==> config.mk <==
export PLATFORM = ihp-sg13g2
export DESIGN_NAME = smc_wr_strobe_gen19
export DESIGN_NICKNAME = d
export VERILOG_FILES = /design/src/rtl/smc_wr_strobe_gen19.sv
export SDC_FILE = /design/constraint.sdc
export NUM_CORES = 1
export LEC_CHECK = 0
export BUFFER_PORTS_ARGS = -buffer_cell sg13g2_buf_2
export CORE_MARGIN = 24
export CORE_UTILIZATION = 56
export DETAILED_ROUTE_END_ITERATION = 8
export PLACE_DENSITY = 0.81
export SYNTH_ARGS = -nofsm -noshare
export SYNTH_HDL_FRONTEND = slang
export SYNTH_SLANG_ARGS = --single-unit
==> constraint.sdc <==
create_clock -name sys_clk19 -period 1.8 [get_ports sys_clk19]
set_clock_uncertainty 0.1 [all_clocks]
set_input_delay 0.18 -clock sys_clk19 [delete_from_list [all_inputs] [get_ports sys_clk19]]
set_output_delay 0.18 -clock sys_clk19 [all_outputs]
set_load 0.02 [all_outputs]
==> src/rtl/smc_wr_strobe_gen19.sv <==
// Registered write-strobe generator for the static memory controller.
// Sequences setup, pulse and hold phases and drives the active-low byte enables and write strobe.
module smc_wr_strobe_gen19 #(
  parameter int unsigned NUM_BE = 4,
  parameter int unsigned CNT_W  = 4
) (
  input  logic              sys_clk19,
  input  logic              n_sys_reset19,
  input  logic              wr_req,
  input  logic [NUM_BE-1:0] wr_be,
  input  logic [CNT_W-1:0]  cfg_setup,
  input  logic [CNT_W-1:0]  cfg_pulse,
  input  logic [CNT_W-1:0]  cfg_hold,
  input  logic              cfg_full,
  input  logic              abort,
  output logic              wr_ack,
  output logic              busy,
  output logic              done,
  output logic [NUM_BE-1:0] smc_n_we,
  output logic              smc_n_wr
);

  typedef enum logic [1:0] {
    IDLE   = 2'd0,
    SETUP  = 2'd1,
    STROBE = 2'd2,
    HOLD   = 2'd3
  } state_t;

  state_t            state_q, state_d;
  logic [CNT_W-1:0]  cnt_q, cnt_d;
  logic [NUM_BE-1:0] be_q;
  logic              full_q;
  logic [CNT_W-1:0]  pulse_q;
  logic [CNT_W-1:0]  hold_q;
  logic              done_pend_q;
  logic              accept_c;
  logic              end_c;
  logic              strobe_on_c;

  // Counter reload for the strobe phase; a zero pulse count still gives one cycle.
  function automatic logic [CNT_W-1:0] pulse_load(input logic [CNT_W-1:0] p);
    pulse_load = (p == '0) ? '0 : p - CNT_W'(1);
  endfunction

  // State register.
  always_ff @(posedge sys_clk19 or negedge n_sys_reset19) begin
    if (!n_sys_reset19) begin
      state_q <= IDLE;
      cnt_q   <= '0;
    end else begin
      state_q <= state_d;
      cnt_q   <= cnt_d;
    end
  end

  // Next-state logic; the counter holds the remaining cycles minus one in each phase.
  always_comb begin
    state_d  = state_q;
    cnt_d    = cnt_q;
    accept_c = 1'b0;
    end_c    = 1'b0;
    case (state_q)
      IDLE: begin
        if (wr_req) begin
          accept_c = 1'b1;
          if (cfg_setup != '0) begin
            state_d = SETUP;
            cnt_d   = cfg_setup - CNT_W'(1);
          end else begin
            state_d = STROBE;
            cnt_d   = pulse_load(cfg_pulse);
          end
        end
      end
      SETUP: begin
        if (cnt_q == '0) begin
          state_d = STROBE;
          cnt_d   = pulse_load(pulse_q);
        end else begin
          cnt_d = cnt_q - CNT_W'(1);
        end
      end
      STROBE: begin
        if (cnt_q == '0) begin
          if (hold_q != '0) begin
            state_d = HOLD;
            cnt_d   = hold_q - CNT_W'(1);
          end else begin
            state_d = IDLE;
            end_c   = 1'b1;
          end
        end else begin
          cnt_d = cnt_q - CNT_W'(1);
        end
      end
      HOLD: begin
        if (cnt_q == '0) begin
          state_d = IDLE;
          end_c   = 1'b1;
        end else begin
          cnt_d = cnt_q - CNT_W'(1);
        end
      end
      default: state_d = IDLE;
    endcase
    if (abort && (state_q != IDLE)) begin
      state_d = IDLE;
      cnt_d   = '0;
      end_c   = 1'b0;
    end
  end

  // Pins are re-timed from the current state, so STROBE is always followed by a high cycle.
  assign strobe_on_c = (state_q == STROBE) && !abort;

  // Access parameters frozen at acceptance.
  always_ff @(posedge sys_clk19 or negedge n_sys_reset19) begin
    if (!n_sys_reset19) begin
      be_q    <= '0;
      full_q  <= 1'b0;
      pulse_q <= '0;
      hold_q  <= '0;
    end else if (accept_c) begin
      be_q    <= wr_be;
      full_q  <= cfg_full;
      pulse_q <= cfg_pulse;
      hold_q  <= cfg_hold;
    end
  end

  // Registered handshake and pin outputs.
  always_ff @(posedge sys_clk19 or negedge n_sys_reset19) begin
    if (!n_sys_reset19) begin
      wr_ack      <= 1'b0;
      busy        <= 1'b0;
      done_pend_q <= 1'b0;
      done        <= 1'b0;
      smc_n_we    <= '1;
      smc_n_wr    <= 1'b1;
    end else begin
      wr_ack      <= accept_c;
      busy        <= (state_d != IDLE);
      done_pend_q <= end_c;
      done        <= done_pend_q;
      smc_n_we    <= strobe_on_c ? ~(be_q & {NUM_BE{full_q}}) : '1;
      smc_n_wr    <= strobe_on_c ? ~full_q : 1'b1;
    end
  end

endmodule

==> flow_metrics.env, run 1 <==
export IMPL_place_port_buffers=28
export IMPL_cts_root_buf="buf_4"
export IMPL_fin_crit_ns=1.562
export IMPL_wl_mm=5.194
export IMPL_syn_nets=186
export IMPL_synthTopCellsByArea="dfrbpq_1 49%, mux2_1 8.4%, o21ai_1 6.4%"
export IMPL_areaGrowthSynthToFinish_pct=11.15
export IMPL_cp_cell_sequence="nor4_1 -> nor3_1 -> nor4_2 -> a221oi_1 -> o21ai_1 -> o21ai_1"
export IMPL_ys_seq_area_share_pct=48.71
export IMPL_cts_hold_buf=0
export IMPL_drc=0
export IMPL_powerDensity_nw_per_um2=730.8
export IMPL_cp_max_fo=6
export IMPL_max_freq_mhz=640.3
export IMPL_coreArea_um2=4801
export IMPL_synthFlopType="dfrbpq_1"
export IMPL_drt_pass1_iter_count=4
export IMPL_cp_required_ns=1.77
export IMPL_ys_warn_count=1
export IMPL_synth_cell_types=28
export IMPL_synth_cells_most_frequent="28 x dfrbpq_1, 20 x o21ai_1, 13 x mux2_1"
export IMPL_r2r_cells=6
export IMPL_whs_path_depth=2
export IMPL_p_leak_nw=119.7
export IMPL_clock_latency_ns=0.19
export IMPL_cts_resized=0
export IMPL_track_usage_pct=5.341
export IMPL_yosys_register_bits=28
export IMPL_post_route_util_pct=65.19
export IMPL_syn_inst=165
export IMPL_rows=18
export IMPL_critPathSlowestCell="nor4_1"
export IMPL_max_slew_worst_pin_slew_ns=0.3627
export IMPL_routabilityCongestion=0.4913
export IMPL_io_pins=29
export IMPL_cts_tree="done"
export IMPL_cts_made_buffers=5
export IMPL_vdd_ir_drop_max_mv=4.527
export IMPL_die_area_um2=14140
export IMPL_cp_depth=6
export IMPL_postCtsSetupBuffers=0
export IMPL_yosysMostFrequentCell="dfrbpq_1"
export IMPL_rsz0062_at_grt="false"
export IMPL_dr_first_iter_drc_count=193
export IMPL_dp_hpwl_mm=4.167
export IMPL_crit_buf_inv=0
export IMPL_finalMaxSlewViolations=0
export IMPL_outcome="complete, no violations"
export IMPL_crit_top_cell="o21ai_1"
export IMPL_tns_ns=0
export IMPL_cp_start_kind="register"
export IMPL_finalNetCount=225
export IMPL_drv_fanout=0
export IMPL_via_per_inst=6.653
export IMPL_grt_overflow_total=0
export IMPL_grt_max_degree=9
export IMPL_hold_viol_final=0
export IMPL_wl_per_cell_um=25.71
export IMPL_setup_viol=0
export IMPL_endpoint_kind="register"
export IMPL_die_x_um=118.9
export IMPL_grt_pass1_vias=1353
export IMPL_antennaDiodeCount=0
export IMPL_syn_area_um2=2816
export IMPL_grt_pass1_wl_mm=8.424
export IMPL_htree_levels=2
export IMPL_syn_avg_cell_area_um2=17.07
export IMPL_vias=1344
export IMPL_worstHoldPathType="in -> reg"
export IMPL_tapCellCount=0
export IMPL_drv_cap=0
export IMPL_period_share_pct=86.76
export IMPL_worst_slew_margin_rel_pct=85.53
export IMPL_cp_top_family="simple AND/OR/NAND/NOR gates"
export IMPL_clockBufferDepth=2
export IMPL_cts_sinks=28
export IMPL_arrival_ns=1.54
export IMPL_start_util_pct=58.65
export IMPL_synth_top_area_share_pct=48.71
export IMPL_die_y_um=118.9
export IMPL_slowest_delay_ns=0.34
export IMPL_path_class="reg -> reg"
export IMPL_path_clk_slew_ns=0.05
export IMPL_yosys_area_top_type="dfrbpq_1"
export IMPL_ant_nets=0
export IMPL_drive_gt1_share_pct=19.31
export IMPL_grt_antenna_before_repair=0
## placed cells by master (no fill, tap or decap), drive strengths merged
| cell | count |
|---|---|
| buf | 43 |
| dfrbpq | 28 |
| o21ai | 20 |
| mux2 | 13 |
| inv | 12 |
| nor2 | 12 |
| nor3 | 10 |
| nand2 | 8 |
| nand2b | 7 |
| a21oi | 7 |
| nor4 | 7 |
| and2 | 6 |
| nor2b | 5 |
| a221oi | 5 |
| a22oi | 3 |
| xor2 | 3 |
| or4 | 2 |
| or2 | 2 |
| xnor2 | 2 |
| a21o | 2 |
| nand3 | 2 |
| and3 | 1 |
| nand3b | 1 |
| or3 | 1 |
## state kept, by name, indices dropped and copies added, names as in the netlist
| signal | flops |
|---|---|
| be_q | 4 |
| busy | 1 |
| cnt_q | 4 |
| done | 1 |
| done_pend_q | 1 |
| full_q | 1 |
| hold_q | 4 |
| pulse_q | 4 |
| smc_n_we | 4 |
| smc_n_wr | 1 |
| state_q | 2 |
| wr_ack | 1 |
## worst reg2reg max path, stage delays in order, from the launching register on
cell and delay (ns):
dfrbpq_1 0.23, nor4_1 0.34, nor3_1 0.13, nor4_2 0.32
a221oi_1 0.15, o21ai_1 0.12, o21ai_1 0.05
## metal layers
metal	GRT usage (%)	part of all wire, %	up-vias	wire length, um
Metal5	0	0	-	0
Metal4	0.2681	6.9	0	358
Metal3	7.734	41	67	2134
Metal2	14.18	52	595	2701
Metal1	-	-	682	-
## worst paths after layout
check,from,endpoint,slack (ns)
hold reg to reg,done_pend_q,done,0.11
setup / recovery,hold_q[0],cnt_q[2],0.24
max in group asynchronous,n_sys_reset19,be_q[3],1.03
hold / removal,wr_be[2],be_q[2],0.07
setup reg to reg,hold_q[0],cnt_q[2],0.24
min in group asynchronous,n_sys_reset19,hold_q[2],0.11
## cells by family (layout without fill, tap and decap cells)
logic type | after synthesis | in the layout | share of synthesized area, %
simple gates | 64 | 64 | 21.59
compound gates | 37 | 37 | 13.33
flops | 28 | 28 | 48.71
buf+inv | 18 | 55 | 5.413
mux | 13 | 13 | 8.377
xor+xnor | 5 | 5 | 2.577
## area by class of cell
class | count | area, um^2
repair buffers | 38 | 328.4
inverters | 12 | 65.32
multi-input cells | 119 | 1292
flip-flops and latches | 28 | 1372
fillers | 243 | 1671
clock buffers | 5 | 72.58
## power breakdown
group	internal, mW	switching [mW]	total (mW)
sequential	1.16	0.129	1.29
combinational	0.361	0.414	0.776
clock	0.103	0.120	0.223
## stage by stage
step                power, mW  setup WS, ns  hold slack [ns]  instances  area [um^2]
floorplan               1.881        0.4628          0.08358        165         2816
global placement        2.025        0.3814          0.08446        197         3057
detailed placement      2.063        0.2790          0.08740        197         3057
CTS                     2.293        0.2693          0.06605        202         3130
global route            2.431       0.07461          0.06214        202         3130
finish                  2.287        0.2383          0.07430        202         3130
Power figures use the tool's default switching activity.
==> inputs of run 2 (changes only) <==
--- a/config.mk
+++ b/config.mk
@@ -8,2 +8,3 @@
 export BUFFER_PORTS_ARGS = -buffer_cell sg13g2_buf_2
+export CORE_ASPECT_RATIO = 1.1
 export CORE_MARGIN = 24
--- a/constraint.sdc
+++ b/constraint.sdc
@@ -4,2 +4,2 @@
 set_output_delay 0.18 -clock sys_clk19 [all_outputs]
-set_load 0.02 [all_outputs]
+set_load 0.005 [all_outputs]
==> run 2 against run 1 <==
  * Sequential cell count stayed put
  * Critical endpoint unchanged
  * Utilization down 0.38 points
  * Routed wire length decreased by 2.5%
  * Die area about the same
  * Count of clock-buffer cells in the layout stayed put
  * Final area is essentially flat
  * Largest power group unchanged
  * Maximum frequency down 1.2%
  * Combinational power down 4.8%
  * First-iteration DRC count fell by 5.2%
==> flow_metrics.env, run 2 (same netlist as run 1, synthesis figures left out) <==
export IMPL_outcome="complete, no violations"
export IMPL_postCtsSetupBuffers=0
export IMPL_drv_fanout=0
export IMPL_fin_crit_ns=1.581
export IMPL_cts_sinks=28
export IMPL_place_area_um2=3055
export IMPL_drive_gt1_share_pct=18.81
export IMPL_via_per_inst=6.629
export IMPL_place_port_buffers=28
export IMPL_tns_ns=0
export IMPL_final_cell_mix="28 x dfrbpq_1, 28 x buf_2, 20 x o21ai_1, 13 x mux2_1, 12 x inv_1"
export IMPL_dp_hpwl_mm=4.053
export IMPL_grt_overflow_total=0
export IMPL_routabilityCongestion=0.4931
export IMPL_power_mw=2.264
export IMPL_clockPowerShare_pct=9.9
export IMPL_rsz0062_at_grt="false"
export IMPL_setup_viol=0
export IMPL_r2r_start="hold_q[0]"
export IMPL_drt_pass1_iter_count=4
export IMPL_period_share_pct=87.85
export IMPL_rows=19
export IMPL_wl_mm=5.063
export IMPL_slowest_delay_ns=0.36
export IMPL_clockBufferDepth=2
export IMPL_arrival_ns=1.54
export IMPL_wl_per_cell_um=25.06
export IMPL_cts_made_buffers=5
export IMPL_die_y_um=122.4
export IMPL_stdcell_count=202
export IMPL_clock_latency_ns=0.19
export IMPL_cp_cell_sequence="nor4_1 -> nor3_1 -> nor4_2 -> a21oi_1 -> a21oi_1 -> o21ai_1"
export IMPL_max_slew_worst_pin_slew_ns=0.3976
export IMPL_critPathSlowestCell="nor4_1"
export IMPL_cp_required_ns=1.76
export IMPL_grt_pass1_wl_mm=8.114
export IMPL_p_leak_nw=121.2
export IMPL_cp_max_fo=6
export IMPL_drc=0
export IMPL_finalNetCount=225
export IMPL_cts_root_buf="buf_4"
export IMPL_cts_hold_buf=0
export IMPL_p_comb_share_pct=32.7
export IMPL_die_area_um2=14150
export IMPL_endpoint_kind="register"
export IMPL_cp_start_kind="register"
export IMPL_design_area_um2=3128
export IMPL_dr_first_iter_drc_count=183
export IMPL_power_switching_uw=640.4
export IMPL_cts_tree="done"
export IMPL_worstHoldPathType="in -> reg"
export IMPL_vias=1339
export IMPL_max_freq_mhz=632.4
export IMPL_tapCellCount=0
export IMPL_path_clk_slew_ns=0.05
export IMPL_track_usage_pct=5.110
export IMPL_powerDensity_nw_per_um2=723.7
export IMPL_cts_resized=0
export IMPL_htree_levels=2
export IMPL_areaGrowthSynthToFinish_pct=11.08
export IMPL_io_pins=29
export IMPL_internal_power_mw=1.623
export IMPL_hp_start="cfg_hold[1]"
export IMPL_coreArea_um2=4826
export IMPL_dp_cells=197
export IMPL_grt_antenna_before_repair=0
export IMPL_grt_pass1_vias=1262
export IMPL_antennaDiodeCount=0
export IMPL_vdd_ir_drop_max_mv=5.150
export IMPL_grt_max_degree=9
export IMPL_startpoint="hold_q[0]"
export IMPL_power_share_sequential_pct=57.5
export IMPL_switching_share_pct=28.29
export IMPL_worst_slew_margin_rel_pct=84.14
export IMPL_hold_viol_final=0
export IMPL_path_class="reg -> reg"
export IMPL_die_x_um=115.6
export IMPL_drv_cap=0
export IMPL_crit_top_cell="a21oi_1"
export IMPL_ant_nets=0
export IMPL_finalMaxSlewViolations=0
export IMPL_start_util_pct=58.35
## run 2: power by group through the flow
| stage | clock [mW] | combinational, mW | sequential, mW |
|---|---|---|---|
| after floorplan | 0 | 0.602 | 1.26 |
| final | 0.223 | 0.739 | 1.30 |
| after detailed placement | 0 | 0.723 | 1.31 |
| after global routing | 0.251 | 0.819 | 1.33 |
| after global placement | 0 | 0.714 | 1.30 |
| after CTS | 0.230 | 0.732 | 1.30 |
## run 2: critical path, delay by kind of cell (launching register included)
kind             cells  cell delay, ns
AO/OA/AOI/OAI        3            0.31
AND/OR/NAND/NOR      3            0.81
flip-flops           1            0.24
## run 2: layout make-up
cell class	count	area (um^2)
Inverter	12	65.32
Timing Repair Buffer	38	326.6
Clock buffer	5	72.58
Fill cell	244	1698
Multi-Input combinational cell	119	1292
Sequential cell	28	1372
## run 2: per-layer routing
layer	track usage (%)	wire, um	up-vias	share of wire [%]
Metal1	-	-	681	-
Metal2	14.37	2699	607	53
Metal3	7.185	2136	51	42
Metal4	0	228	0	4.5
Metal5	0	0	-	0
## run 2: path summary, 6_finish.rpt
| path | end | slack [ns] | depth (start not counted) |
|---|---|---|---|
| max | cnt_q[2] | 0.22 | 6 |
| min | hold_q[1] | 0.07 | 2 |
| max reg2reg | cnt_q[2] | 0.22 | 6 |
| min reg2reg | done | 0.11 | 0 |
| max in group asynchronous | cnt_q[0] | 1.18 | 2 |
| min in group asynchronous | be_q[3] | 0.11 | 1 |
## run 2: stage by stage
stage               hold WS, ns  util (%)  worst slack [ns]
floorplan               0.08358         -            0.4628
global route            0.06248     64.81           0.07422
CTS                     0.07193     64.81            0.2611
global placement        0.08537     63.31            0.3983
detailed placement      0.08649     63.31            0.2789
finish                  0.07432     64.81            0.2188
==> inputs of run 3 (changes only) <==
- CORE_UTILIZATION: 56 -> 57
- CTS_BUF_LIST: default -> sg13g2_buf_8
- PLACE_DENSITY: 0.81 -> 0.82
==> run 3 against run 2 <==
  * Maximum frequency increased by 8.8%
  * Via count is 3.1% lower
  * Final area up 1.9%
  * Worst hold slack improved by 0.025 ns
  * Routed wire length rose by 2.3%
  * Sequential power about the same
  * Critical path type unchanged
==> flow_metrics.env, run 3 (same netlist as run 1, synthesis figures left out) <==
export IMPL_outcome="complete, no violations"
export IMPL_worst_slew_margin_rel_pct=87.68
export IMPL_cts_sinks=28
export IMPL_path_clk_slew_ns=0.03
export IMPL_dr_first_iter_drc_count=141
export IMPL_ant_nets=0
export IMPL_cts_tree="done"
export IMPL_start_util_pct=62.03
export IMPL_tapCellCount=0
export IMPL_tns_ns=0
export IMPL_final_cell_mix="28 x dfrbpq_1, 28 x buf_2, 20 x o21ai_1, 13 x mux2_1"
export IMPL_powerDensity_nw_per_um2=752.8
export IMPL_critPathSlowestCell="nor4_2"
export IMPL_slowest_delay_ns=0.32
export IMPL_clockPowerShare_pct=14.7
export IMPL_wl_mm=5.181
export IMPL_place_ws_ns=0.3582
export IMPL_vias=1298
export IMPL_internal_power_mw=1.735
export IMPL_whs_path_depth=0
export IMPL_r2r_end="cnt_q[2]"
export IMPL_switching_share_pct=27.71
export IMPL_wl_per_cell_um=25.40
export IMPL_cp_cell_sequence="nor4_2 -> nor2_2 -> nor4_2 -> a221oi_1 -> o21ai_1 -> o21ai_1"
export IMPL_crit_buf_inv=0
export IMPL_cts_made_buffers=5
export IMPL_power_mw=2.400
export IMPL_arrival_ns=1.37
export IMPL_max_freq_mhz=688.3
export IMPL_drv_cap=0
export IMPL_cts_hold_buf=0
export IMPL_clockBufferDepth=2
export IMPL_path_class="reg -> reg"
export IMPL_cp_required_ns=1.72
export IMPL_grt_max_degree=9
export IMPL_p_comb_share_pct=31.6
export IMPL_antennaDiodeCount=0
export IMPL_cts_root_buf="buf_8"
export IMPL_via_per_inst=6.363
export IMPL_fin_crit_ns=1.453
export IMPL_power_switching_uw=665.0
export IMPL_hp_start="done_pend_q"
export IMPL_clock_latency_ns=0.15
export IMPL_cp_start_kind="register"
export IMPL_max_slew_worst_pin_slew_ns=0.3089
export IMPL_die_area_um2=14000
export IMPL_grt_overflow_total=0
export IMPL_min_to="done"
export IMPL_dp_hpwl_mm=4.068
export IMPL_setup_slack_ns=0.3471
export IMPL_r2r_start="cnt_q[1]"
export IMPL_p_leak_nw=103.0
export IMPL_areaGrowthSynthToFinish_pct=13.21
export IMPL_routabilityCongestion=0.4897
export IMPL_rows=18
export IMPL_grt_pass1_wl_mm=8.071
export IMPL_vdd_ir_drop_max_mv=7.844
export IMPL_rsz0062_at_grt="false"
export IMPL_htree_levels=2
export IMPL_coreArea_um2=4540
export IMPL_hold_viol_final=0
export IMPL_r2r_cells=6
export IMPL_cts_resized=0
export IMPL_postCtsSetupBuffers=0
export IMPL_place_port_buffers=28
export IMPL_drive_gt1_share_pct=18.63
export IMPL_die_y_um=121.7
export IMPL_drv_fanout=0
export IMPL_fillers=219
export IMPL_die_x_um=115.0
export IMPL_grt_pass1_vias=1318
export IMPL_track_usage_pct=5.413
export IMPL_worstHoldPathType="reg -> reg"
export IMPL_period_share_pct=80.72
export IMPL_setup_viol=0
export IMPL_ff2ff_setup_slack_ns=0.35
export IMPL_drt_pass1_iter_count=4
export IMPL_finalMaxSlewViolations=0
export IMPL_drc=0
export IMPL_fin_hold_ws_ns=0.09968
export IMPL_power_share_sequential_pct=53.8
export IMPL_finalNetCount=227
export IMPL_grt_antenna_before_repair=0
export IMPL_cp_top_family="simple AND/OR/NAND/NOR gates"
export IMPL_cp_max_fo=7
export IMPL_endpoint_kind="register"
export IMPL_io_pins=29
==> run 3: stage by stage <==
| step | area, um^2 | std cells | util (%) |
|---|---|---|---|
| after floorplan | 2816 | 165 | - |
| after detailed placement | 3070 | 199 | 67.63 |
| after global routing | 3188 | 204 | 70.22 |
| after global placement | 3070 | 199 | 67.63 |
| after CTS | 3188 | 204 | 70.22 |
| final | 3188 | 204 | 70.22 |
==> run 3: how the worst max path moves through the flow <==
stage / from / endpoint / slack [ns] / cells past startpoint
after global placement: state_q[0] / be_q[1] / 0.42 / 6
after detailed placement: state_q[0] / be_q[1] / 0.36 / 6
final: cnt_q[1] / cnt_q[2] / 0.35 / 6
after floorplan: cnt_q[0] / cnt_q[2] / 0.46 / 7
after global routing: state_q[0] / be_q[1] / 0.25 / 6
after CTS: state_q[1] / be_q[1] / 0.36 / 6
==> run 3: area by class of cell <==
cell class	instances	area (um^2)	area share (%)
repair buffers	40	341.1	10.70
flip-flops and latches	28	1372	43.03
inverters	12	65.32	2.049
multi-input cells	119	1292	40.52
clock buffers	5	117.9	3.699
==> run 3: metal layers <==
layer   GRT usage (%)  wire length [um]  vias to the layer above
Metal5              0                 0                        -
Metal4         0.4141               296                        0
Metal3          7.952              2062                       40
Metal2          14.04              2823                      574
Metal1              -                 -                      684
==> run 3: power by group through the flow <==
| stage | clock network [mW] | registers (mW) | logic (mW) |
|---|---|---|---|
| 6_report | 0.352 | 1.29 | 0.758 |
| 5_1_grt | 0.375 | 1.32 | 0.832 |
| 4_1_cts | 0.358 | 1.29 | 0.760 |
| 3_5_place_dp | 0 | 1.30 | 0.744 |
| 3_3_place_gp | 0 | 1.29 | 0.732 |
| 2_1_floorplan | 0 | 1.26 | 0.602 |
==> run 3: worst register-to-register path, stage by stage (launching register included) <==
cell	delay (ns)
dfrbpq_1	0.24
nor4_2	0.32
nor2_2	0.08
nor4_2	0.26
a221oi_1	0.15
o21ai_1	0.12
o21ai_1	0.07
